This design was run with a modified .lib file in place of the original IHP SG13G2 PDK's. Gate delays, capacitances and power were changed (see the excerpt below), so these are not the results of the original IHP SG13G2. The PDK's .lef, .gds and wire RC files are unchanged.

<file path="src/rtl/cnn_pkg.sv">
// Shared defaults, FSM state encoding and index-width helper for the CNN MAC scheduler.
// Latency: n/a (declarations only).
// Backpressure: n/a.
package cnn_pkg;

  // Default geometry: inputs per neuron, neurons per frame, operand and accumulator widths.
  localparam int CNN_N_IN  = 16;
  localparam int CNN_N_OUT = 4;
  localparam int CNN_DW    = 8;
  localparam int CNN_AW    = 16;

  // Scheduler sequencing: stream operands, drain MAC pipeline, present result.
  typedef enum logic [1:0] {
    IDLE = 2'd0,
    RUN  = 2'd1,
    WAIT = 2'd2,
    EMIT = 2'd3
  } state_e;

  // Index width that never collapses to zero bits for a count of one.
  function automatic int idx_w(input int n);
    return (n > 1) ? $clog2(n) : 1;
  endfunction

endpackage

</file>
<file path="src/rtl/cnn_idx_counter.sv">
// Wrapping index counter 0..MAX-1 with synchronous clear, enable and terminal-count flag.
// Latency: count updates on the edge that samples en/clr; tc is combinational from the count.
// Backpressure: none; the owner gates en.
module cnn_idx_counter
  import cnn_pkg::*;
#(
  parameter  int MAX = 16,
  localparam int W   = idx_w(MAX)
) (
  input  logic         Clk,
  input  logic         Rst,
  input  logic         clr,
  input  logic         en,
  output logic [W-1:0] cnt,
  output logic         tc
);

  logic [W-1:0] cnt_q;
  logic [W-1:0] cnt_d;

  assign tc  = (cnt_q == W'(MAX - 1));
  assign cnt = cnt_q;

  // Next count: clear has priority, otherwise step and wrap at the terminal value.
  always_comb begin
    cnt_d = cnt_q;
    if (clr) begin
      cnt_d = '0;
    end else if (en) begin
      cnt_d = tc ? '0 : cnt_q + W'(1);
    end
  end

  // Count register with synchronous reset.
  always_ff @(posedge Clk) begin
    if (Rst) begin
      cnt_q <= '0;
    end else begin
      cnt_q <= cnt_d;
    end
  end

endmodule

</file>
<file path="src/rtl/cnn_mac_scheduler.sv">
// Sequences buffer reads and MAC strobes for N_OUT neurons of N_IN inputs each, then emits each sum.
// Latency: N_IN read cycles + 2 drain cycles + 1 emit cycle per neuron (N_IN+3 with out_ready high).
// Backpressure: out_valid/out_data/out_idx hold in EMIT until out_ready; no reads issue while stalled.
module cnn_mac_scheduler
  import cnn_pkg::*;
#(
  parameter  int N_IN  = CNN_N_IN,
  parameter  int N_OUT = CNN_N_OUT,
  parameter  int DW    = CNN_DW,
  parameter  int AW    = CNN_AW,
  localparam int IW    = idx_w(N_IN),
  localparam int WW    = idx_w(N_IN * N_OUT),
  localparam int OW    = idx_w(N_OUT)
) (
  input  logic          Clk,
  input  logic          Rst,
  input  logic          start,
  output logic [IW-1:0] in_addr,
  output logic [WW-1:0] w_addr,
  output logic          rd_en,
  input  logic [DW-1:0] in_rdata,
  input  logic [DW-1:0] w_rdata,
  output logic [DW-1:0] mac_a,
  output logic [DW-1:0] mac_b,
  output logic          mac_en,
  output logic          mac_clr,
  input  logic [AW-1:0] mac_acc,
  output logic [AW-1:0] out_data,
  output logic [OW-1:0] out_idx,
  output logic          out_valid,
  input  logic          out_ready,
  output logic          busy,
  output logic          done
);

  state_e        state_q, state_d;
  logic          wait_q, wait_d;        // 0 in first drain cycle, 1 in second
  logic          mac_en_q, mac_en_d;
  logic          mac_clr_q, mac_clr_d;
  logic          done_q, done_d;
  logic [AW-1:0] out_data_q, out_data_d;
  logic [OW-1:0] out_idx_q, out_idx_d;

  logic [IW-1:0] i_cnt;
  logic          i_tc, i_clr, i_en;
  logic [OW-1:0] n_cnt;
  logic          n_tc, n_clr, n_en;

  // Input index within the current neuron.
  cnn_idx_counter #(.MAX(N_IN)) u_i_cnt (
    .Clk (Clk),
    .Rst (Rst),
    .clr (i_clr),
    .en  (i_en),
    .cnt (i_cnt),
    .tc  (i_tc)
  );

  // Neuron index within the frame.
  cnn_idx_counter #(.MAX(N_OUT)) u_n_cnt (
    .Clk (Clk),
    .Rst (Rst),
    .clr (n_clr),
    .en  (n_en),
    .cnt (n_cnt),
    .tc  (n_tc)
  );

  // Operands come straight from the buffers; the read strobe already lined them up with mac_en.
  assign mac_a    = in_rdata;
  assign mac_b    = w_rdata;
  assign mac_en   = mac_en_q;
  assign mac_clr  = mac_clr_q;
  assign done     = done_q;
  assign out_data = out_data_q;
  assign out_idx  = out_idx_q;

  // Weight rows are laid out neuron-major, N_IN entries per neuron.
  assign in_addr  = i_cnt;
  assign w_addr   = WW'(n_cnt) * WW'(N_IN) + WW'(i_cnt);

  // Next-state, counter controls and outputs; the start request is only honoured from IDLE.
  always_comb begin
    state_d    = state_q;
    wait_d     = wait_q;
    done_d     = 1'b0;
    out_data_d = out_data_q;
    out_idx_d  = out_idx_q;
    i_clr      = 1'b0;
    i_en       = 1'b0;
    n_clr      = 1'b0;
    n_en       = 1'b0;
    rd_en      = 1'b0;
    out_valid  = 1'b0;
    busy       = 1'b1;

    unique case (state_q)
      IDLE: begin
        busy = 1'b0;
        if (start) begin
          state_d = RUN;
          i_clr   = 1'b1;
          n_clr   = 1'b1;
        end
      end
      RUN: begin
        rd_en = 1'b1;
        i_en  = 1'b1;
        if (i_tc) begin
          state_d = WAIT;
          wait_d  = 1'b0;
        end
      end
      WAIT: begin
        // Last read data returns in the first drain cycle; its accumulate lands on that
        // cycle's closing edge, so the sum is stable for capture at the second edge.
        if (!wait_q) begin
          wait_d = 1'b1;
        end else begin
          wait_d     = 1'b0;
          state_d    = EMIT;
          out_data_d = mac_acc;
          out_idx_d  = n_cnt;
        end
      end
      EMIT: begin
        out_valid = 1'b1;
        if (out_ready) begin
          i_clr = 1'b1;
          if (n_tc) begin
            n_clr   = 1'b1;
            done_d  = 1'b1;
            state_d = IDLE;
          end else begin
            n_en    = 1'b1;
            state_d = RUN;
          end
        end
      end
      default: begin
        state_d = IDLE;
      end
    endcase

    // MAC strobes trail the read strobe by the one-cycle buffer latency.
    mac_en_d  = rd_en;
    mac_clr_d = rd_en && (i_cnt == '0);
  end

  // State and registered outputs; reset drops any frame in flight without a result or done.
  always_ff @(posedge Clk) begin
    if (Rst) begin
      state_q    <= IDLE;
      wait_q     <= 1'b0;
      mac_en_q   <= 1'b0;
      mac_clr_q  <= 1'b0;
      done_q     <= 1'b0;
      out_data_q <= '0;
      out_idx_q  <= '0;
    end else begin
      state_q    <= state_d;
      wait_q     <= wait_d;
      mac_en_q   <= mac_en_d;
      mac_clr_q  <= mac_clr_d;
      done_q     <= done_d;
      out_data_q <= out_data_d;
      out_idx_q  <= out_idx_d;
    end
  end

endmodule

</file>
<file path="config.mk">
export PLATFORM = ihp-sg13g2
export DESIGN_NAME = cnn_mac_scheduler
export DESIGN_NICKNAME = d
export VERILOG_FILES = /design/src/rtl/cnn_pkg.sv /design/src/rtl/cnn_idx_counter.sv /design/src/rtl/cnn_mac_scheduler.sv
export SDC_FILE = /design/constraint.sdc
export NUM_CORES = 1
export LEC_CHECK = 0
export BUFFER_PORTS_ARGS = -buffer_cell sg13g2_buf_4
export CORE_MARGIN = 25
export CORE_UTILIZATION = 50
export CTS_CLUSTER_SIZE = 4
export DETAILED_ROUTE_END_ITERATION = 10
export GPL_TIMING_DRIVEN = 0
export LIB_FILES = /design/modified/sg13g2_stdcell_typ_1p20V_25C.lib
export PLACE_DENSITY = 0.87
export RECOVER_POWER = 25
export SYNTH_ARGS = -nofsm -noshare
export SYNTH_HDL_FRONTEND = slang
export SYNTH_SLANG_ARGS = --single-unit
</file>
<file path="constraint.sdc">
create_clock -name Clk -period 1.75 [get_ports Clk]
set_input_delay 0 -clock Clk [delete_from_list [all_inputs] [get_ports Clk]]
set_output_delay 0 -clock Clk [all_outputs]
set_load 0.005 [all_outputs]
</file>
<file path="ihp-sg13g2_excerpts/config.mk">
# Excerpt of ihp-sg13g2/config.mk
# The design's config.mk overrides what is set with ?=.
export DONT_USE_CELLS += \
sg13g2_lgcp_1 \
sg13g2_sighold \
sg13g2_slgcp_1 \
sg13g2_dfrbp_2
export IO_PLACER_V ?= Metal2
export IO_PLACER_H ?= Metal3
export MIN_ROUTING_LAYER    ?= Metal2
export MAX_ROUTING_LAYER    ?= Metal5
</file>
<file path="ihp-sg13g2_excerpts/tech.lef">
# Excerpt of ihp-sg13g2/lef/sg13g2_tech.lef
LAYER Metal1
  TYPE ROUTING ;
  DIRECTION HORIZONTAL ;
  PITCH 0.42 ;
  WIDTH 0.16 ;
END Metal1
LAYER Metal2
  TYPE ROUTING ;
  DIRECTION VERTICAL ;
  PITCH 0.48 ;
  WIDTH 0.20 ;
END Metal2
LAYER Metal3
  TYPE ROUTING ;
  DIRECTION HORIZONTAL ;
  PITCH 0.42 ;
  WIDTH 0.20 ;
END Metal3
LAYER Metal4
  TYPE ROUTING ;
  DIRECTION VERTICAL ;
  PITCH 0.48 ;
  WIDTH 0.20 ;
END Metal4
LAYER Metal5
  TYPE ROUTING ;
  DIRECTION HORIZONTAL ;
  PITCH 0.42 ;
  WIDTH 0.20 ;
END Metal5
# Excerpt of ihp-sg13g2/lef/sg13g2_stdcell.lef
SITE CoreSite
  CLASS CORE ;
  SIZE 0.48 BY 3.78 ;
END CoreSite
</file>
<file path="ihp-sg13g2_excerpts/setRC.tcl">
# Excerpt of ihp-sg13g2/setRC.tcl
# Resistance in kohm and capacitance in pF, per um of wire. Final timing uses extracted values instead.
set_layer_rc -layer Metal2 -resistance 2.53519E-03 -capacitance 1.69121E-04
set_layer_rc -layer Metal3 -resistance 1.54329E-03 -capacitance 1.82832E-04
set_layer_rc -layer Metal4 -resistance 6.31424E-04 -capacitance 1.66454E-04
set_layer_rc -layer Metal5 -resistance 6.84051E-04 -capacitance 8.57431E-05
set_wire_rc -signal -resistance 2.07259E-03 -capacitance 1.73072E-04
set_wire_rc -clock -resistance 2.48603E-03 -capacitance 1.44812E-04
</file>
<file path="ihp-sg13g2_excerpts/modified/cells.lib">
/* modified .lib (not the original values) */
/* An excerpt, not the whole library; the values are the modified ones that the flow read. Cells:
   for some kinds of gate, the type with the most total area after synthesis (run 1). Some cells of
   the worst setup path after synthesis (run 1) are included. Delay tables are given for some arcs
   of that path, cut to the rows and columns near its slews and loads. Where several tables fit an
   arc's edges, the slowest sets its delay; tables that set no delay on this path are left out. The
   other tables are samples, cut to their first index points. Other cells, attributes and tables are
   omitted. */
/* /design/modified/sg13g2_stdcell_typ_1p20V_25C.lib (modified) */
library (sg13g2_stdcell_typ_1p20V_25C) {
  delay_model : table_lookup;
  capacitive_load_unit (1,pf);
  leakage_power_unit : "1pW";
  time_unit : "1ns";
  voltage_unit : "1V";
  nom_voltage : 1.2;
  power_lut_template (POWER_7x7ds1) {
    variable_1 : input_transition_time;
    variable_2 : total_output_net_capacitance;
  }
  lu_table_template (TIMING_DELAY_7x7ds1) {
    variable_1 : input_net_transition;
    variable_2 : total_output_net_capacitance;
  }
  power_lut_template (passive_POWER_7x1ds1) {
    variable_1 : input_transition_time;
  }
  cell (sg13g2_a21o_2) {
    area : 14.5152;
    pin (X) {
      direction : "output";
      function : "((A1*A2)+B1)";
      timing () {
        related_pin : "A2";
        timing_sense : positive_unate;
        timing_type : combinational;
        when : "!B1";
        cell_rise (TIMING_DELAY_7x7ds1) {
          index_1 ("0.0186, 0.0966, 0.174");
          index_2 ("0.001, 0.0468, 0.078");
          values ( \
            "0.10899, 0.202573, 0.255974", \
            "0.150229, 0.244536, 0.297943", \
            "0.181164, 0.277166, 0.330791" \
          );
        }
      }
    }
    pin (A1) {
      direction : "input";
      capacitance : 0.00400025;
    }
    pin (A2) {
      direction : "input";
      capacitance : 0.00399148;
    }
    pin (B1) {
      direction : "input";
      capacitance : 0.00379297;
    }
  }
  cell (sg13g2_a21oi_2) {
    area : 14.5152;
    cell_leakage_power : 157.973;
    pin (Y) {
      direction : "output";
      function : "!((A1*A2)+B1)";
    }
    pin (A1) {
      direction : "input";
      capacitance : 0.008022;
    }
    pin (A2) {
      direction : "input";
      capacitance : 0.00839079;
    }
    pin (B1) {
      direction : "input";
      capacitance : 0.00778335;
    }
  }
  cell (sg13g2_a221oi_1) {
    area : 14.5152;
    pin (Y) {
      direction : "output";
      function : "!((A1*A2)+(B1*B2)+C1)";
      timing () {
        related_pin : "C1";
        timing_sense : negative_unate;
        timing_type : combinational;
        when : "(!A1 * !A2 * B1 * !B2)";
        cell_fall (TIMING_DELAY_7x7ds1) {
          index_1 ("0.0186, 0.0966");
          index_2 ("0.001, 0.0234");
          values ( \
            "0.030451, 0.0927575", \
            "0.0607979, 0.149123" \
          );
        }
      }
    }
    pin (A1) {
      direction : "input";
      capacitance : 0.00409384;
    }
    pin (A2) {
      direction : "input";
      capacitance : 0.00414341;
    }
    pin (B1) {
      direction : "input";
      capacitance : 0.00403585;
    }
    pin (B2) {
      direction : "input";
      capacitance : 0.00416841;
    }
    pin (C1) {
      direction : "input";
      capacitance : 0.00394114;
    }
  }
  cell (sg13g2_and2_1) {
    area : 9.072;
    cell_leakage_power : 154.123;
    pin (X) {
      direction : "output";
      function : "(A*B)";
    }
    pin (A) {
      direction : "input";
      capacitance : 0.00376299;
    }
    pin (B) {
      direction : "input";
      capacitance : 0.00375346;
    }
  }
  cell (sg13g2_and3_2) {
    area : 12.7008;
    pin (X) {
      direction : "output";
      function : "(A*B*C)";
      timing () {
        related_pin : "C";
        timing_sense : positive_unate;
        timing_type : combinational;
        cell_rise (TIMING_DELAY_7x7ds1) {
          index_1 ("0.0186, 0.0966, 0.174");
          index_2 ("0.001, 0.0468");
          values ( \
            "0.101259, 0.173276", \
            "0.125577, 0.197818", \
            "0.144112, 0.21736" \
          );
        }
      }
    }
    pin (A) {
      direction : "input";
      capacitance : 0.0037806;
    }
    pin (B) {
      direction : "input";
      capacitance : 0.00373546;
    }
    pin (C) {
      direction : "input";
      capacitance : 0.0037412;
    }
  }
  cell (sg13g2_buf_1) {
    area : 7.2576;
    cell_leakage_power : 107.007;
    pin (X) {
      direction : "output";
      function : "A";
      timing () {
        related_pin : "A";
        timing_sense : positive_unate;
        timing_type : combinational;
        cell_rise (TIMING_DELAY_7x7ds1) {
          index_1 ("0.0186, 0.0966, 0.174");
          index_2 ("0.001, 0.0234, 0.039");
          values ( \
            "0.0472159, 0.109549, 0.150946", \
            "0.0788256, 0.141767, 0.183231", \
            "0.0985986, 0.16224, 0.203626" \
          );
        }
      }
      internal_power () {
        related_pin : "A";
        rise_power (POWER_7x7ds1) {
          index_1 ("0.0186, 0.0966");
          index_2 ("0.001, 0.0234");
          values ( \
            "0.00965737, 0.0103503", \
            "0.00919875, 0.0097667" \
          );
        }
      }
    }
    pin (A) {
      direction : "input";
      capacitance : 0.0026708;
    }
  }
  cell (sg13g2_dfrbpq_1) {
    area : 48.9888;
    cell_leakage_power : 673.881;
    pin (Q) {
      direction : "output";
      function : "IQ";
      timing () {
        related_pin : "CLK";
        timing_sense : non_unate;
        timing_type : rising_edge;
        cell_rise (TIMING_DELAY_7x7ds1) {
          index_1 ("0.0186, 0.0966");
          index_2 ("0.001, 0.0234, 0.039, 0.0648");
          values ( \
            "0.103166, 0.146227, 0.174816, 0.22225", \
            "0.127963, 0.171403, 0.200068, 0.247266" \
          );
        }
      }
    }
    pin (CLK) {
      direction : "input";
      capacitance : 0.00304665;
      internal_power () {
        rise_power (passive_POWER_7x1ds1) {
          index_1 ("0.0186, 0.0966, 0.174");
          values ( \
            "0.0171225, 0.0165238, 0.0165647" \
          );
        }
      }
    }
    pin (D) {
      direction : "input";
      capacitance : 0.00156158;
    }
    pin (RESET_B) {
      direction : "input";
      capacitance : 0.00559533;
    }
    ff (IQ,IQN) {
      clear : "RESET_B'";
      clocked_on : "CLK";
      next_state : "D";
    }
  }
  cell (sg13g2_nand2_1) {
    area : 7.2576;
    cell_leakage_power : 54.4346;
    pin (Y) {
      direction : "output";
      function : "!(A*B)";
      timing () {
        related_pin : "A";
        timing_sense : negative_unate;
        timing_type : combinational;
        cell_rise (TIMING_DELAY_7x7ds1) {
          index_1 ("0.0186, 0.0966, 0.174");
          index_2 ("0.001, 0.0234, 0.039");
          values ( \
            "0.0181744, 0.0694882, 0.104077", \
            "0.0349645, 0.10361, 0.139433", \
            "0.0433434, 0.130646, 0.170747" \
          );
        }
      }
      internal_power () {
        related_pin : "B";
        rise_power (POWER_7x7ds1) {
          index_1 ("0.0186, 0.0966, 0.174");
          index_2 ("0.001, 0.0234, 0.039");
          values ( \
            "0.00247441, 0.00266157, 0.00263026", \
            "0.0022809, 0.00248889, 0.00249548", \
            "0.00242848, 0.00241066, 0.00245773" \
          );
        }
      }
    }
    pin (A) {
      direction : "input";
      capacitance : 0.0032611;
    }
    pin (B) {
      direction : "input";
      capacitance : 0.00336528;
    }
  }
  cell (sg13g2_nor2_1) {
    area : 7.2576;
    cell_leakage_power : 103.654;
    pin (Y) {
      direction : "output";
      function : "!(A+B)";
    }
    pin (A) {
      direction : "input";
      capacitance : 0.0040441;
    }
    pin (B) {
      direction : "input";
      capacitance : 0.00388235;
    }
  }
  cell (sg13g2_nor2b_2) {
    area : 12.7008;
    pin (Y) {
      direction : "output";
      function : "!(A+!B_N)";
      timing () {
        related_pin : "B_N";
        timing_sense : positive_unate;
        timing_type : combinational;
        cell_rise (TIMING_DELAY_7x7ds1) {
          index_1 ("0.0186, 0.0966");
          index_2 ("0.001, 0.0468, 0.078");
          values ( \
            "0.0816996, 0.222541, 0.315931", \
            "0.121247, 0.262212, 0.355898" \
          );
        }
      }
    }
    pin (A) {
      direction : "input";
      capacitance : 0.00754329;
    }
    pin (B_N) {
      direction : "input";
      capacitance : 0.00356503;
    }
  }
  cell (sg13g2_or2_2) {
    area : 10.8864;
    cell_leakage_power : 112.64;
    pin (X) {
      direction : "output";
      function : "(A+B)";
      timing () {
        related_pin : "A";
        timing_sense : positive_unate;
        timing_type : combinational;
        cell_rise (TIMING_DELAY_7x7ds1) {
          index_1 ("0.0186, 0.0966");
          index_2 ("0.001, 0.0468");
          values ( \
            "0.0492673, 0.102258", \
            "0.0800103, 0.13357" \
          );
        }
      }
    }
    pin (A) {
      direction : "input";
      capacitance : 0.00275082;
    }
    pin (B) {
      direction : "input";
      capacitance : 0.00255767;
    }
  }
  cell (sg13g2_tiehi) {
    area : 7.2576;
    cell_leakage_power : 39.4849;
    pin (L_HI) {
      direction : "output";
      function : "1";
    }
  }
  cell (sg13g2_xnor2_1) {
    area : 14.5152;
    cell_leakage_power : 198.662;
    pin (Y) {
      direction : "output";
      function : "!(A^B)";
      timing () {
        related_pin : "A";
        timing_sense : non_unate;
        timing_type : combinational;
        cell_rise (TIMING_DELAY_7x7ds1) {
          index_1 ("0.0186, 0.0966, 0.174");
          index_2 ("0.001, 0.0234, 0.039");
          values ( \
            "0.0402531, 0.137947, 0.204497", \
            "0.060634, 0.161751, 0.22857", \
            "0.0732949, 0.182312, 0.249708" \
          );
        }
      }
    }
    pin (A) {
      direction : "input";
      capacitance : 0.00781429;
    }
    pin (B) {
      direction : "input";
      capacitance : 0.00707275;
    }
  }
}
</file>
# results with the modified .lib
# [The excerpt's cells in the synthesized netlist (run 1)]
[synth_cell_usage] cell_type="dfrbpq_1" n=30 total_area_um2=1469.7
[synth_cell_usage] cell_type="nand2_1" n=29 total_area_um2=210.5
[synth_cell_usage] cell_type="buf_1" n=22 total_area_um2=159.7
[synth_cell_usage] cell_type="a21oi_2" n=10 total_area_um2=145.2
[synth_cell_usage] cell_type="and2_1" n=9 total_area_um2=81.6
[synth_cell_usage] cell_type="xnor2_1" n=5 total_area_um2=72.6
[synth_cell_usage] cell_type="nor2_1" n=4 total_area_um2=29.0
[synth_cell_usage] cell_type="nor2b_2" n=2 total_area_um2=25.4
[synth_cell_usage] cell_type="a21o_2" n=1 total_area_um2=14.5
[synth_cell_usage] cell_type="a221oi_1" n=1 total_area_um2=14.5
[synth_cell_usage] cell_type="and3_2" n=1 total_area_um2=12.7
[synth_cell_usage] cell_type="or2_2" n=1 total_area_um2=10.9
[synth_cell_usage] cell_type="tiehi" n=1 total_area_um2=7.3
[synth_cell_usage] cell_type="other types (14)" n=35 total_area_um2=413.6
[synth_cell_usage] cell_type="all cells" n=151 total_area_um2=2667.1

# [Slew, load and delay along the worst setup path after synthesis (run 1)]
# Ideal clock, no wire load.
[synth_path_start] path_type="register to register" launch_clock_arrival_ns=0.0000
[synth_path_arcs] cell_type="dfrbpq_1" pins="CLK to Q" edges="rise to rise" input_transition_ns=0.0000 fanout=8 load_pF=0.0330 arc_delay_ns=0.1578 out_arrival_ns=0.1578
[synth_path_arcs] cell_type="nor2b_2" pins="B_N to Y" edges="rise to rise" input_transition_ns=0.0934 fanout=6 load_pF=0.0262 arc_delay_ns=0.1971 out_arrival_ns=0.3549
[synth_path_arcs] cell_type="and3_2" pins="C to X" edges="rise to rise" input_transition_ns=0.1341 fanout=3 load_pF=0.0156 arc_delay_ns=0.1578 out_arrival_ns=0.5127
[synth_path_arcs] cell_type="a21o_2" pins="A2 to X" edges="rise to rise" input_transition_ns=0.0477 fanout=2 load_pF=0.0080 arc_delay_ns=0.1388 out_arrival_ns=0.6515
[synth_path_arcs] cell_type="a221oi_1" pins="C1 to Y" edges="rise to fall" input_transition_ns=0.0427 fanout=1 load_pF=0.0016 arc_delay_ns=0.0416 out_arrival_ns=0.6931
[synth_path_end] arrival_ns=0.6931 required_time_ns=1.6583 slack_ns=0.9651

# results with the modified .lib
==> key figures, run 1 <==
Critical path
  • Most frequent CP cell: buf_1
  • Critical Path AT: 1550 ps
  • CP endpoint kind: flop
  • Largest fanout on the critical path: 8
  • CP max stage cell: buf_1
  • Slowest stage delay, CP: 230 ps
  • Startpoint Class: flop
  • Critical path's top delay family: buffers and inverters
  • Buf+Inv Stages, Crit Path: 4
  • Crit-path cells: nor2b_2, and2_1, buf_8, buf_1, buf_16, buf_1, nand2_2, a21oi_2
  • Required @ worst endpoint: 1870 ps
  • Critical path class: reg -> reg

Floorplanning
  • Die Footprint: 0.0151 mm^2
  • Initial Util: 54.1%
  • Die Height: 123 um
  • Area of the core: 0.00493 mm^2
  • I/O pin cnt: 86
  • Row cnt: 18
  • Die width: 123 um
  • TAP cells: 0

Yosys
  • Sequential element share of the synthesized area: 55.1%
  • Mapped Cells: 151
  • Library cells used by synthesis: 27
  • Syn avg cell area: 17.7 um^2
  • Dominant synthesized flop cell: dfrbpq_1
  • Seq cells post-synth: 30
  • Post-synthesis cell area: 0.00267 mm^2
  • YS warnings: 1

Placement
  • Placed cell areas: 0.00391 mm^2
  • RePlAce Congestion: 0.595
  • Port buffer count: 68
  • Final HPWL DP: 5.67 mm
  • Place WS: 337 ps
  • DP Cell Count: 254

CTS
  • Clk slew on worst S/H paths: 40 ps
  • Htree depth: 3
  • Num CTS Buffers: 9
  • Worst-Skew Late Latency: 210 ps
  • Cts repair resizes: 0
  • Clk root buf: buf_4
  • CTS tree: built
  • Setup Fix Bufs, Post-CTS: 0
  • CTS max path bufs: 2
  • CTS Hold Bufs: 17
  • Clock net sink count: 30

Power and ir drop
  • Max VDD drop: 0.00371 V
  • Leak: 0.0735 uW
  • Pwr/cell area: 497 mW/mm^2

Status
  • Outcome: completed

Route
  • DRC Markers: 0
  • Vias post-DR: 1352
  • Drt initial violations: 98
  • Routed WL: 7.79 mm
  • Routed len/inst: 27.6 um
  • DR vias/cell: 4.79
  • DRT antenna net count: 0
  • 1st-pass router iterations: 4

Timing
  • Pins over their fanout limit: 0
  • Period utilization: 81.7%
  • Max Fclk: 0.699 GHz
  • Fin crit period: 1430 ps
  • Final worst slack: 320 ps
  • Setup_tns: 0 ps
  • Clk_skew: 1.95 ps
  • Slew HR: 86.6%
  • Max Slew Vio Count: 0
  • RSZ-0062 raised after global routing: no
  • Worst-Margin Slew: 335 ps
  • Final hold violations: 0
  • Setup Viol. Count Final: 0

GRT
  • Vias in the first global route: 1429
  • First-pass GRT wire length: 11.4 mm
  • Total grt overflow: 0
  • Total track usage: 7.10%
  • Largest net degree at the start of global routing: 9
  • Initial antenna violation count: 0

Run
  • Maximum Capacitance Violations: 0

Finish
  • Share of layout cells above drive strength 1: 31.6%
  • Commonest non-fill, non-tap cell in the layout: buf_4
  • Commonest non-fill, non-tap cells in the layout: buf_4 (58), dfrbpq_1 (30), tiehi (30)
  • Final Core Density: 87.9%
  • Post-route design area: 0.00433 mm^2
  • Non-filler cells, final: 282
  • Fill count: 169
  • N_diodes: 0
  • Synth-to-layout area growth: 62.5%
  • Final nets: 318

Worst hold path
  • Hold crit path type: in -> reg
[through the flow]
stage | hold WS [ps] | total power, uW
after floorplan | 50.8 | 1510
after global placement | 118 | 1600
after detailed placement | 118 | 1610
after CTS | 8.75 | 2160
after global routing | 7.10 | 2200
final | 17.9 | 2150
[cells in the mapped netlist (2+ instances only)]
cell	count	area share [%]
a21oi_2	10	5.4
xor2_1	2	1.1
nand2_1	29	7.9
a21oi_1	9	3.1
nor3_1	3	1.0
nand2_2	11	4.5
nor2b_2	2	0.95
dfrbpq_1	30	55
buf_1	22	6.0
and2_1	9	3.1
nor2_1	4	1.1
xnor2_1	5	2.7
[routing by layer]
metal   share of wire (%)  GRT usage [%]  routed length, um  vias up
Metal5                  0              0                  0        -
Metal3                 42           10.6               3290       35
Metal1                  -              -                  -      723
Metal2                 54           18.5               4220      594
Metal4                3.6          0.178                277        0
[path summary, 6_finish.rpt]
check / startpoint / endpoint / slack (ps) / cells after the start
worst max-delay path: state_q[1]$_SDFFE_PP0P_ / out_data[12]$_SDFFE_PP0P_ / 320 / 8
worst min-delay path: Rst / mac_en$_SDFF_PP0_ / 20 / 2
worst max register to register: state_q[1]$_SDFFE_PP0P_ / out_data[12]$_SDFFE_PP0P_ / 320 / 8
worst min register to register: out_idx[1]$_SDFFE_PP0P_ / out_idx[1]$_SDFFE_PP0P_ / 230 / 2
[logic make-up (layout without fill, tap and decap cells)]
| kind of cell | Yosys count | in the layout | synth area share (%) |
|---|---|---|---|
| flops | 30 | 30 | 55.1 |
| other cells | 1 | 30 | 0.272 |
| simple gates | 65 | 65 | 21.4 |
| buf+inv | 26 | 128 | 9.46 |
| xor+xnor | 7 | 7 | 3.81 |
| compound gates | 22 | 22 | 10.0 |
[worst register-to-register path: cells and delay by family (launching register included)]
family | cells | stage delay [ps]
AOI/OAI and AO/OA | 1 | 90
buffers and inverters | 4 | 630
DFF | 1 | 200
and+or+nand+nor | 3 | 410
[report_power, final]
part           total [uW]  internal (uW)  switching [uW]
combinational         174            124            49.3
sequential           1450           1450            5.67
clock                 528            354             174
[registers in the layout (all words and copies together), names as in the netlist]
signal,cells
u_i_cnt.cnt,4
state_q,2
u_n_cnt.cnt,2
out_data,16
out_idx,2
done,1
mac_en,1
mac_clr,1
wait_q,1
[final cells by class]
class                   instances  area [um^2]  share of cell area [%]
plain buffers                  26          252                    5.82
clock buffers                  11          149                    3.43
multi-input cells              94          938                    21.6
flip-flops and latches         30         1470                    33.9
tie cells                      30          218                    5.02
repair buffers                 91         1310                    30.2
Power figures use the tool's default switching activity.
==> inputs of run 2 (changes only) <==
--- a/config.mk
+++ b/config.mk
@@ -5,14 +5,15 @@
 export SDC_FILE = /design/constraint.sdc
 export NUM_CORES = 1
 export LEC_CHECK = 0
+export ABC_AREA = 1
 export BUFFER_PORTS_ARGS = -buffer_cell sg13g2_buf_4
 export CORE_MARGIN = 25
-export CORE_UTILIZATION = 50
+export CORE_UTILIZATION = 47
 export CTS_CLUSTER_SIZE = 4
 export DETAILED_ROUTE_END_ITERATION = 10
 export GPL_TIMING_DRIVEN = 0
 export LIB_FILES = /design/modified/sg13g2_stdcell_typ_1p20V_25C.lib
-export PLACE_DENSITY = 0.87
+export PLACE_DENSITY = 0.81
 export RECOVER_POWER = 25
 export SYNTH_ARGS = -nofsm -noshare
 export SYNTH_HDL_FRONTEND = slang
==> constraint.sdc (replaced) <==
create_clock -name Clk -period 1.44 [get_ports Clk]
set_input_delay 0 -clock Clk [delete_from_list [all_inputs] [get_ports Clk]]
set_output_delay 0 -clock Clk [all_outputs]
set_load 0.005 [all_outputs]
# results with the modified .lib
==> run 2 against run 1 <==
Effect of this change: register-to-register slack better by 170 ps; setup slack better by 170 ps; via count is 12% higher; sequential power is 39% higher; die area is 7.9% higher; sequential share of layout area is 1.5 points lower; utilization is 10 points lower; critical path depth stayed put; global-route usage is 0.89 points lower.
==> key figures, run 2 <==
Yosys
  • Synth top cells by count: inv_1 (40), nand2_1 (36), nand2b_1 (34)
  • Syn avg cell area: 13.8 um^2 (-22%)
  • Seq cells post-synth: 30 (unchanged)
  • YS warnings: 1 (unchanged)
  • Post-synthesis cell area: 0.00285 mm^2 (+6.7%)
  • Dominant synthesized flop cell: dfrbpq_1
  • Most frequent cell after synthesis: inv_1
  • Mapped Cells: 206 (+36%)
  • Library cells used by synthesis: 19 (-30%)
  • Dominant cell type by area after synthesis: dfrbpq_1
  • Area contributors post-synth: dfrbpq_1 (52%), nand2b_1 (11%), nand2_1 (9.2%)
  • Yosys top cell area share: 51.6% (-3.5 points)
  • Sequential element share of the synthesized area: 51.6% (-3.5 points)

Timing
  • Pins over their fanout limit: 0 (unchanged)
  • Clk_skew: 5.33 ps (+3.38 ps)
  • Worst Hold Slack: 26.6 ps (+8.76 ps)
  • Fin crit period: 953 ps (-478 ps)
  • Final hold violations: 0 (unchanged)
  • Worst-Margin Slew: 181 ps (-155 ps)
  • Setup Viol. Count Final: 0 (unchanged)
  • Period utilization: 66.2% (-16 points)
  • Max Fclk: 1.05 GHz (+50%)
  • Slew HR: 92.8% (+6.2 points)
  • RSZ-0062 raised after global routing: no
  • Max Slew Vio Count: 0 (unchanged)
  • Setup_tns: 0 ps (unchanged)

Route
  • Drt initial violations: 82 (-16%)
  • Routed len/inst: 21.6 um (-22%)
  • DRT antenna net count: 0 (unchanged)
  • 1st-pass router iterations: 4 (unchanged)
  • Vias post-DR: 1515 (+12%)
  • DRC Markers: 0 (unchanged)
  • DR vias/cell: 4.48 (-6.5%)
  • Routed WL: 7.29 mm (-6.5%)

Power and ir drop
  • Flop pwr share: 59.8% (-7.6 points)
  • Clock network power share: 19.1% (-5.4 points)
  • Pwr/cell area: 744 mW/mm^2 (+50%)
  • Pint: 2850 uW (+48%)
  • Max VDD drop: 0.00677 V (+82%)
  • Sw frac: 15.7% (+5.1 points)
  • Leak: 0.102 uW (+39%)
  • Psw: 530 uW (+130%)
  • Combinational share of power: 21.1% (+13 points)

Critical path
  • Buf+Inv Stages, Crit Path: 5 (+1)
  • CP endpoint kind: flop
  • Critical Path AT: 1090 ps (-460 ps)
  • Critical path's top delay family: buffers and inverters
  • Critical path class: reg -> reg
  • Required @ worst endpoint: 1580 ps (-290 ps)
  • Slowest stage delay, CP: 160 ps (-70 ps)
  • Startpoint Class: flop
  • Crit-path cells: inv_2, nand3_1, inv_2, buf_8, buf_1, nand2b_1, nand3_1, inv_1
  • Largest fanout on the critical path: 8 (unchanged)
  • CP max stage cell: dfrbpq_1

CTS
  • Htree depth: 3 (unchanged)
  • CTS tree: built
  • Setup Fix Bufs, Post-CTS: 0 (unchanged)
  • Clock net sink count: 30 (unchanged)
  • Worst-Skew Late Latency: 210 ps (about the same)
  • Cts repair resizes: 0 (unchanged)
  • Clk root buf: buf_4
  • CTS max path bufs: 2 (unchanged)
  • Num CTS Buffers: 9 (unchanged)
  • Clk slew on worst S/H paths: 40 ps (about the same)

Finish
  • Commonest non-fill, non-tap cells in the layout: buf_4 (59), inv_1 (40), nand2_1 (36)
  • Synth-to-layout area growth: 59.4%
  • Post-route design area: 0.00454 mm^2 (+4.7%)
  • Share of layout cells above drive strength 1: 19.8% (-12 points)
  • Final nets: 374 (+18%)
  • Non-filler cells, final: 338 (+20%)
  • N_diodes: 0 (unchanged)
  • Max reg flops: 16 (unchanged)
  • Fill count: 250 (+48%)
  • Commonest non-fill, non-tap cell in the layout: buf_4

Run
  • Maximum Capacitance Violations: 0 (unchanged)

GRT
  • Vias in the first global route: 1632 (+14%)
  • Largest net degree at the start of global routing: 9 (unchanged)
  • Initial antenna violation count: 0 (unchanged)
  • Total grt overflow: 0 (unchanged)
  • First-pass GRT wire length: 10.8 mm (-4.8%)
  • Total track usage: 6.21% (-0.89 points)

Worst hold path
  • Hold crit path type: in -> reg

Floorplanning
  • Initial Util: 48.7% (-5.4 points)
  • Area of the core: 0.00584 mm^2 (+18%)
  • Die Footprint: 0.0163 mm^2 (+7.9%)
  • Row cnt: 20 (+2)
  • TAP cells: 0 (unchanged)
  • I/O pin cnt: 86 (unchanged)
  • Die width: 128 um (+3.9%)
  • Die Height: 128 um (+3.9%)

Status
  • Outcome: completed

Placement
  • Placed cell areas: 0.00410 mm^2 (+4.8%)
  • DP Cell Count: 309 (+22%)
  • RePlAce Congestion: 0.571 (-4.1%)
  • Final HPWL DP: 5.88 mm (+3.7%)
  • Port buffer count: 69 (+1.5%)
-- run 2: logic make-up after synthesis --
family	count (synthesis)	synth area share, %
AO/OA/AOI/OAI	3	0.956
XOR/XNOR	2	1.02
buffers and inverters	69	15.9
flip-flops	30	51.6
other	1	0.255
AND/OR/NAND/NOR	101	30.2
-- run 2: power by group through the flow --
stage / combinational, uW / sequential (uW) / clock (uW)
6_report: 714 / 2020 / 645
5_1_grt: 781 / 2030 / 693
4_1_cts: 734 / 2020 / 656
3_5_place_dp: 684 / 2040 / 0
3_3_place_gp: 663 / 2030 / 0
2_1_floorplan: 328 / 2020 / 0
-- run 2: final cells by class --
type                       instances  area (um^2)  area share, %
timing repair buffer              92         1330           29.3
inverter                          44          247           5.44
sequential                        30         1470           32.4
tie                               30          218           4.80
clock buffer                      11          149           3.28
multi-input combinational        106          916           20.2
buffer                            25          207           4.56
-- run 2: worst register-to-register path, delay by kind of cell (launching register included) --
family | cells | stage delay [ps]
buffers and inverters | 5 | 470
flip-flops | 1 | 160
AND/OR/NAND/NOR | 3 | 240
-- run 2: per-layer routing --
metal / track usage [%] / vias up / routed length, um
Metal1: - / 847 / -
Metal2: 15.7 / 629 / 3910
Metal3: 9.82 / 39 / 3160
Metal4: 0 / 0 / 223
Metal5: 0 / - / 0
-- run 2: path summary, 6_finish.rpt --
check / startpoint / to / slack [ps] / cells after the start
max: state_q[0]$_SDFFE_PP0P_ / out_data[13]$_SDFFE_PP0P_ / 490 / 8
min: out_ready / u_n_cnt.cnt[0]$_SDFFE_PP0P_ / 30 / 4
max reg2reg: state_q[0]$_SDFFE_PP0P_ / out_data[13]$_SDFFE_PP0P_ / 490 / 8
min reg2reg: u_i_cnt.cnt[2]$_SDFFE_PP0P_ / mac_clr$_SDFF_PP0_ / 230 / 1
-- run 2: what timing repair did --
| item | in CTS | in global routing |
|---|---|---|
| hold endpoints to repair | 17 | 0 |
| setup endpoints to repair | 0 | 0 |
| hold buffers | 18 | 0 |
-- run 2: per-stage QoR --
step	setup slack (ps)	util [%]	total power (uW)
5_1_grt	408	77.7	3500
6_report	487	77.7	3380
2_1_floorplan	794	-	2350
3_3_place_gp	703	69.5	2700
4_1_cts	491	77.7	3410
3_5_place_dp	507	70.1	2720
==> inputs of run 3 (changes only) <==
--- a/config.mk
+++ b/config.mk
@@ -5,10 +5,10 @@
 export SDC_FILE = /design/constraint.sdc
 export NUM_CORES = 1
 export LEC_CHECK = 0
-export ABC_AREA = 1
+export ABC_AREA = 0
 export BUFFER_PORTS_ARGS = -buffer_cell sg13g2_buf_4
 export CORE_MARGIN = 25
-export CORE_UTILIZATION = 47
+export CORE_UTILIZATION = 46
 export CTS_CLUSTER_SIZE = 4
 export DETAILED_ROUTE_END_ITERATION = 10
 export GPL_TIMING_DRIVEN = 0
==> constraint.sdc (replaced) <==
create_clock -name Clk -period 0.9 [get_ports Clk]
set_input_delay 0 -clock Clk [delete_from_list [all_inputs] [get_ports Clk]]
set_output_delay 0 -clock Clk [all_outputs]
set_load 0.005 [all_outputs]
# results with the modified .lib
==> run 3 against run 2 <==
Effect of this change: hold slack better by 5.9 ps; sequential share of layout area up 0.15 points; critical endpoint is now out_data[11]$_SDFFE_PP0P_; largest cell class unchanged; global-route usage down 0.16 points; design area down 0.20%; non-clock buffer count up 7; wire length down 2.9%; die area down 2.6%; power up 24%; count of clock-buffer cells in the layout unchanged.
==> key figures, run 3 (synthesis results as in run 1) <==
Placement
  • Final HPWL DP: 5.40 mm (-8.1%)
  • DP Cell Count: 254 (-18%)
  • RePlAce Congestion: 0.546 (-4.3%)
  • Placed cell areas: 0.00391 mm^2 (-4.6%)
  • Port buffer count: 68 (-1.4%)

Power and ir drop
  • Design Power: 4180 uW (+24%)
  • Pwr/cell area: 923 mW/mm^2 (+24%)
  • Leak: 0.0907 uW (-11%)
  • Max VDD drop: 0.0131 V (+94%)

Floorplanning
  • TAP cells: 0 (unchanged)
  • Initial Util: 49.3% (+0.55 points)
  • I/O pin cnt: 86 (unchanged)
  • Area of the core: 0.00541 mm^2 (-7.4%)
  • Die Footprint: 0.0159 mm^2 (-2.6%)
  • Row cnt: 19 (-5.0%)
  • Die Height: 126 um (-1.3%)
  • Die width: 126 um (-1.3%)

Route
  • DRC Markers: 0 (unchanged)
  • Top sig layer: Metal4
  • 1st-pass router iterations: 4 (unchanged)
  • DR vias/cell: 4.55 (+1.4%)
  • DRT antenna net count: 0 (unchanged)
  • Routed WL: 7.07 mm (-2.9%)
  • Metal4 routed WL: 49 um (-78%)
  • Drt initial violations: 55 (-33%)
  • Routed len/inst: 24.5 um (+14%)
  • DR WL Metal3: 2.55 mm (-19%)
  • Vias post-DR: 1314 (-13%)
  • DRT Metal2 WL: 4.47 mm (+14%)

Critical path
  • Reg-to-reg endpoint: out_data[11]$_SDFFE_PP0P_
  • Crit path from: state_q[1]$_SDFFE_PP0P_
  • Required @ worst endpoint: 1020 ps (-560 ps)
  • Reg2Reg Depth: 8 (unchanged)
  • CP endpoint: out_data[11]$_SDFFE_PP0P_
  • Critical Path AT: 970 ps (-120 ps)
  • CP endpoint kind: flop
  • Critical path class: reg -> reg
  • Startpoint Class: flop
  • Largest fanout on the critical path: 8 (unchanged)
  • Setup slack, reg-to-reg: 50 ps (-440 ps)
  • R2r startpoint: state_q[1]$_SDFFE_PP0P_

Timing
  • Period utilization: 94.5% (+28 points)
  • Slew HR: 87.9% (-4.9 points)
  • Max Slew Vio Count: 0 (unchanged)
  • Final hold violations: 0 (unchanged)
  • Max Fclk: 1.18 GHz (+12%)
  • Pins over their fanout limit: 0 (unchanged)
  • Clk_skew: 1.58 ps (-3.74 ps)
  • Setup_tns: 0 ps (unchanged)
  • Worst-Margin Slew: 304 ps (+123 ps)
  • Worst Hold Slack: 32.5 ps (+5.90 ps)
  • Fin crit period: 850 ps (-102 ps)
  • Setup Viol. Count Final: 0 (unchanged)

CTS
  • Worst-Skew Late Latency: 210 ps (about the same)
  • Clk slew on worst S/H paths: 40 ps (about the same)
  • Clock net sink count: 30 (unchanged)
  • Htree depth: 3 (unchanged)
  • Clk root buf: buf_4
  • CTS max path bufs: 2 (unchanged)
  • Num CTS Buffers: 9 (unchanged)
  • CTS tree: built

Finish
  • Post-route design area: 0.00453 mm^2 (-0.20%)
  • Commonest non-fill, non-tap cell in the layout: buf_4
  • Commonest non-fill, non-tap cells in the layout: buf_4 (60), tiehi (30), nand2_1 (29), buf_1 (29), dfrbpq_1 (28)
  • Non-filler cells, final: 289 (-14%)
  • Share of layout cells above drive strength 1: 34.3% (+14 points)
  • Final nets: 325 (-13%)
  • Max reg flops: 16 (unchanged)
  • Storage element area: 0.00147 mm^2 (+0.25%)
  • N_diodes: 0 (unchanged)
  • Synth-to-layout area growth: 69.8%
  • Fill count: 198 (-21%)
  • Multi-input logic area: 945 um^2 (+3.2%)

GRT
  • Total track usage: 6.06% (-0.16 points)
  • Vias in the first global route: 1356 (-17%)
  • Largest net degree at the start of global routing: 9 (unchanged)
  • Initial antenna violation count: 0 (unchanged)
  • Total grt overflow: 0 (unchanged)
  • First-pass GRT wire length: 10.2 mm (-5.8%)

Worst hold path
  • Hold crit path type: in -> reg

Status
  • Outcome: completed

Run
  • Maximum Capacitance Violations: 0 (unchanged)
[run 3: stage by stage]
stage / util [%] / setup slack, ps
4_1_cts: 81.7 / 25.0
6_report: 83.7 / 49.6
3_5_place_dp: 72.2 / -451
5_1_grt: 83.7 / -6.82
2_1_floorplan: - / 115
3_3_place_gp: 71.4 / 40.8
[run 3: where the power goes]
part,internal (uW),switching (uW)
clock,688,327
sequential,2820,10.6
combinational,242,93.4
[run 3: worst min-delay path by stage]
stage / from / cells after the start / end
after floorplan: in_rdata[0] / 1 / mac_a[0]
after global placement: w_rdata[2] / 2 / mac_b[2]
after detailed placement: in_rdata[7] / 2 / mac_a[7]
after CTS: Rst / 2 / u_n_cnt.cnt[1]$_SDFFE_PP0P_
after global routing: Rst / 2 / u_n_cnt.cnt[0]$_SDFFE_PP0P_
final: Rst / 2 / u_n_cnt.cnt[1]$_SDFFE_PP0P_
[run 3: area by class of cell]
type,instances,share of cell area [%]
timing repair buffer,98,32.9
sequential,30,32.5
multi-input combinational,94,20.9
buffer,26,5.57
tie,30,4.81
clock buffer,11,3.29
[run 3: timing repair]
item,in CTS,in global routing
pin swaps,1,5
setup buffers,4,3
gates resized for setup,10,6
hold buffers,17,0
endpoints found under the setup margin,17,15
endpoints found under the hold margin,17,0
cloned,0,0
[run 3: critical path: stages, from the launching register on]
cell,delay (ps)
dfrbpq_2,130
nor2b_2,140
and2_1,110
buf_8,80
buf_16,60
buf_16,60
buf_16,70
nand2_2,40
a21oi_2,70
[run 3: routing by layer]
layer / vias up / GRT usage, %
Metal1: 739 / -
Metal2: 563 / 17.2
Metal3: 12 / 8.13
Metal4: 0 / 0
Metal5: - / 0
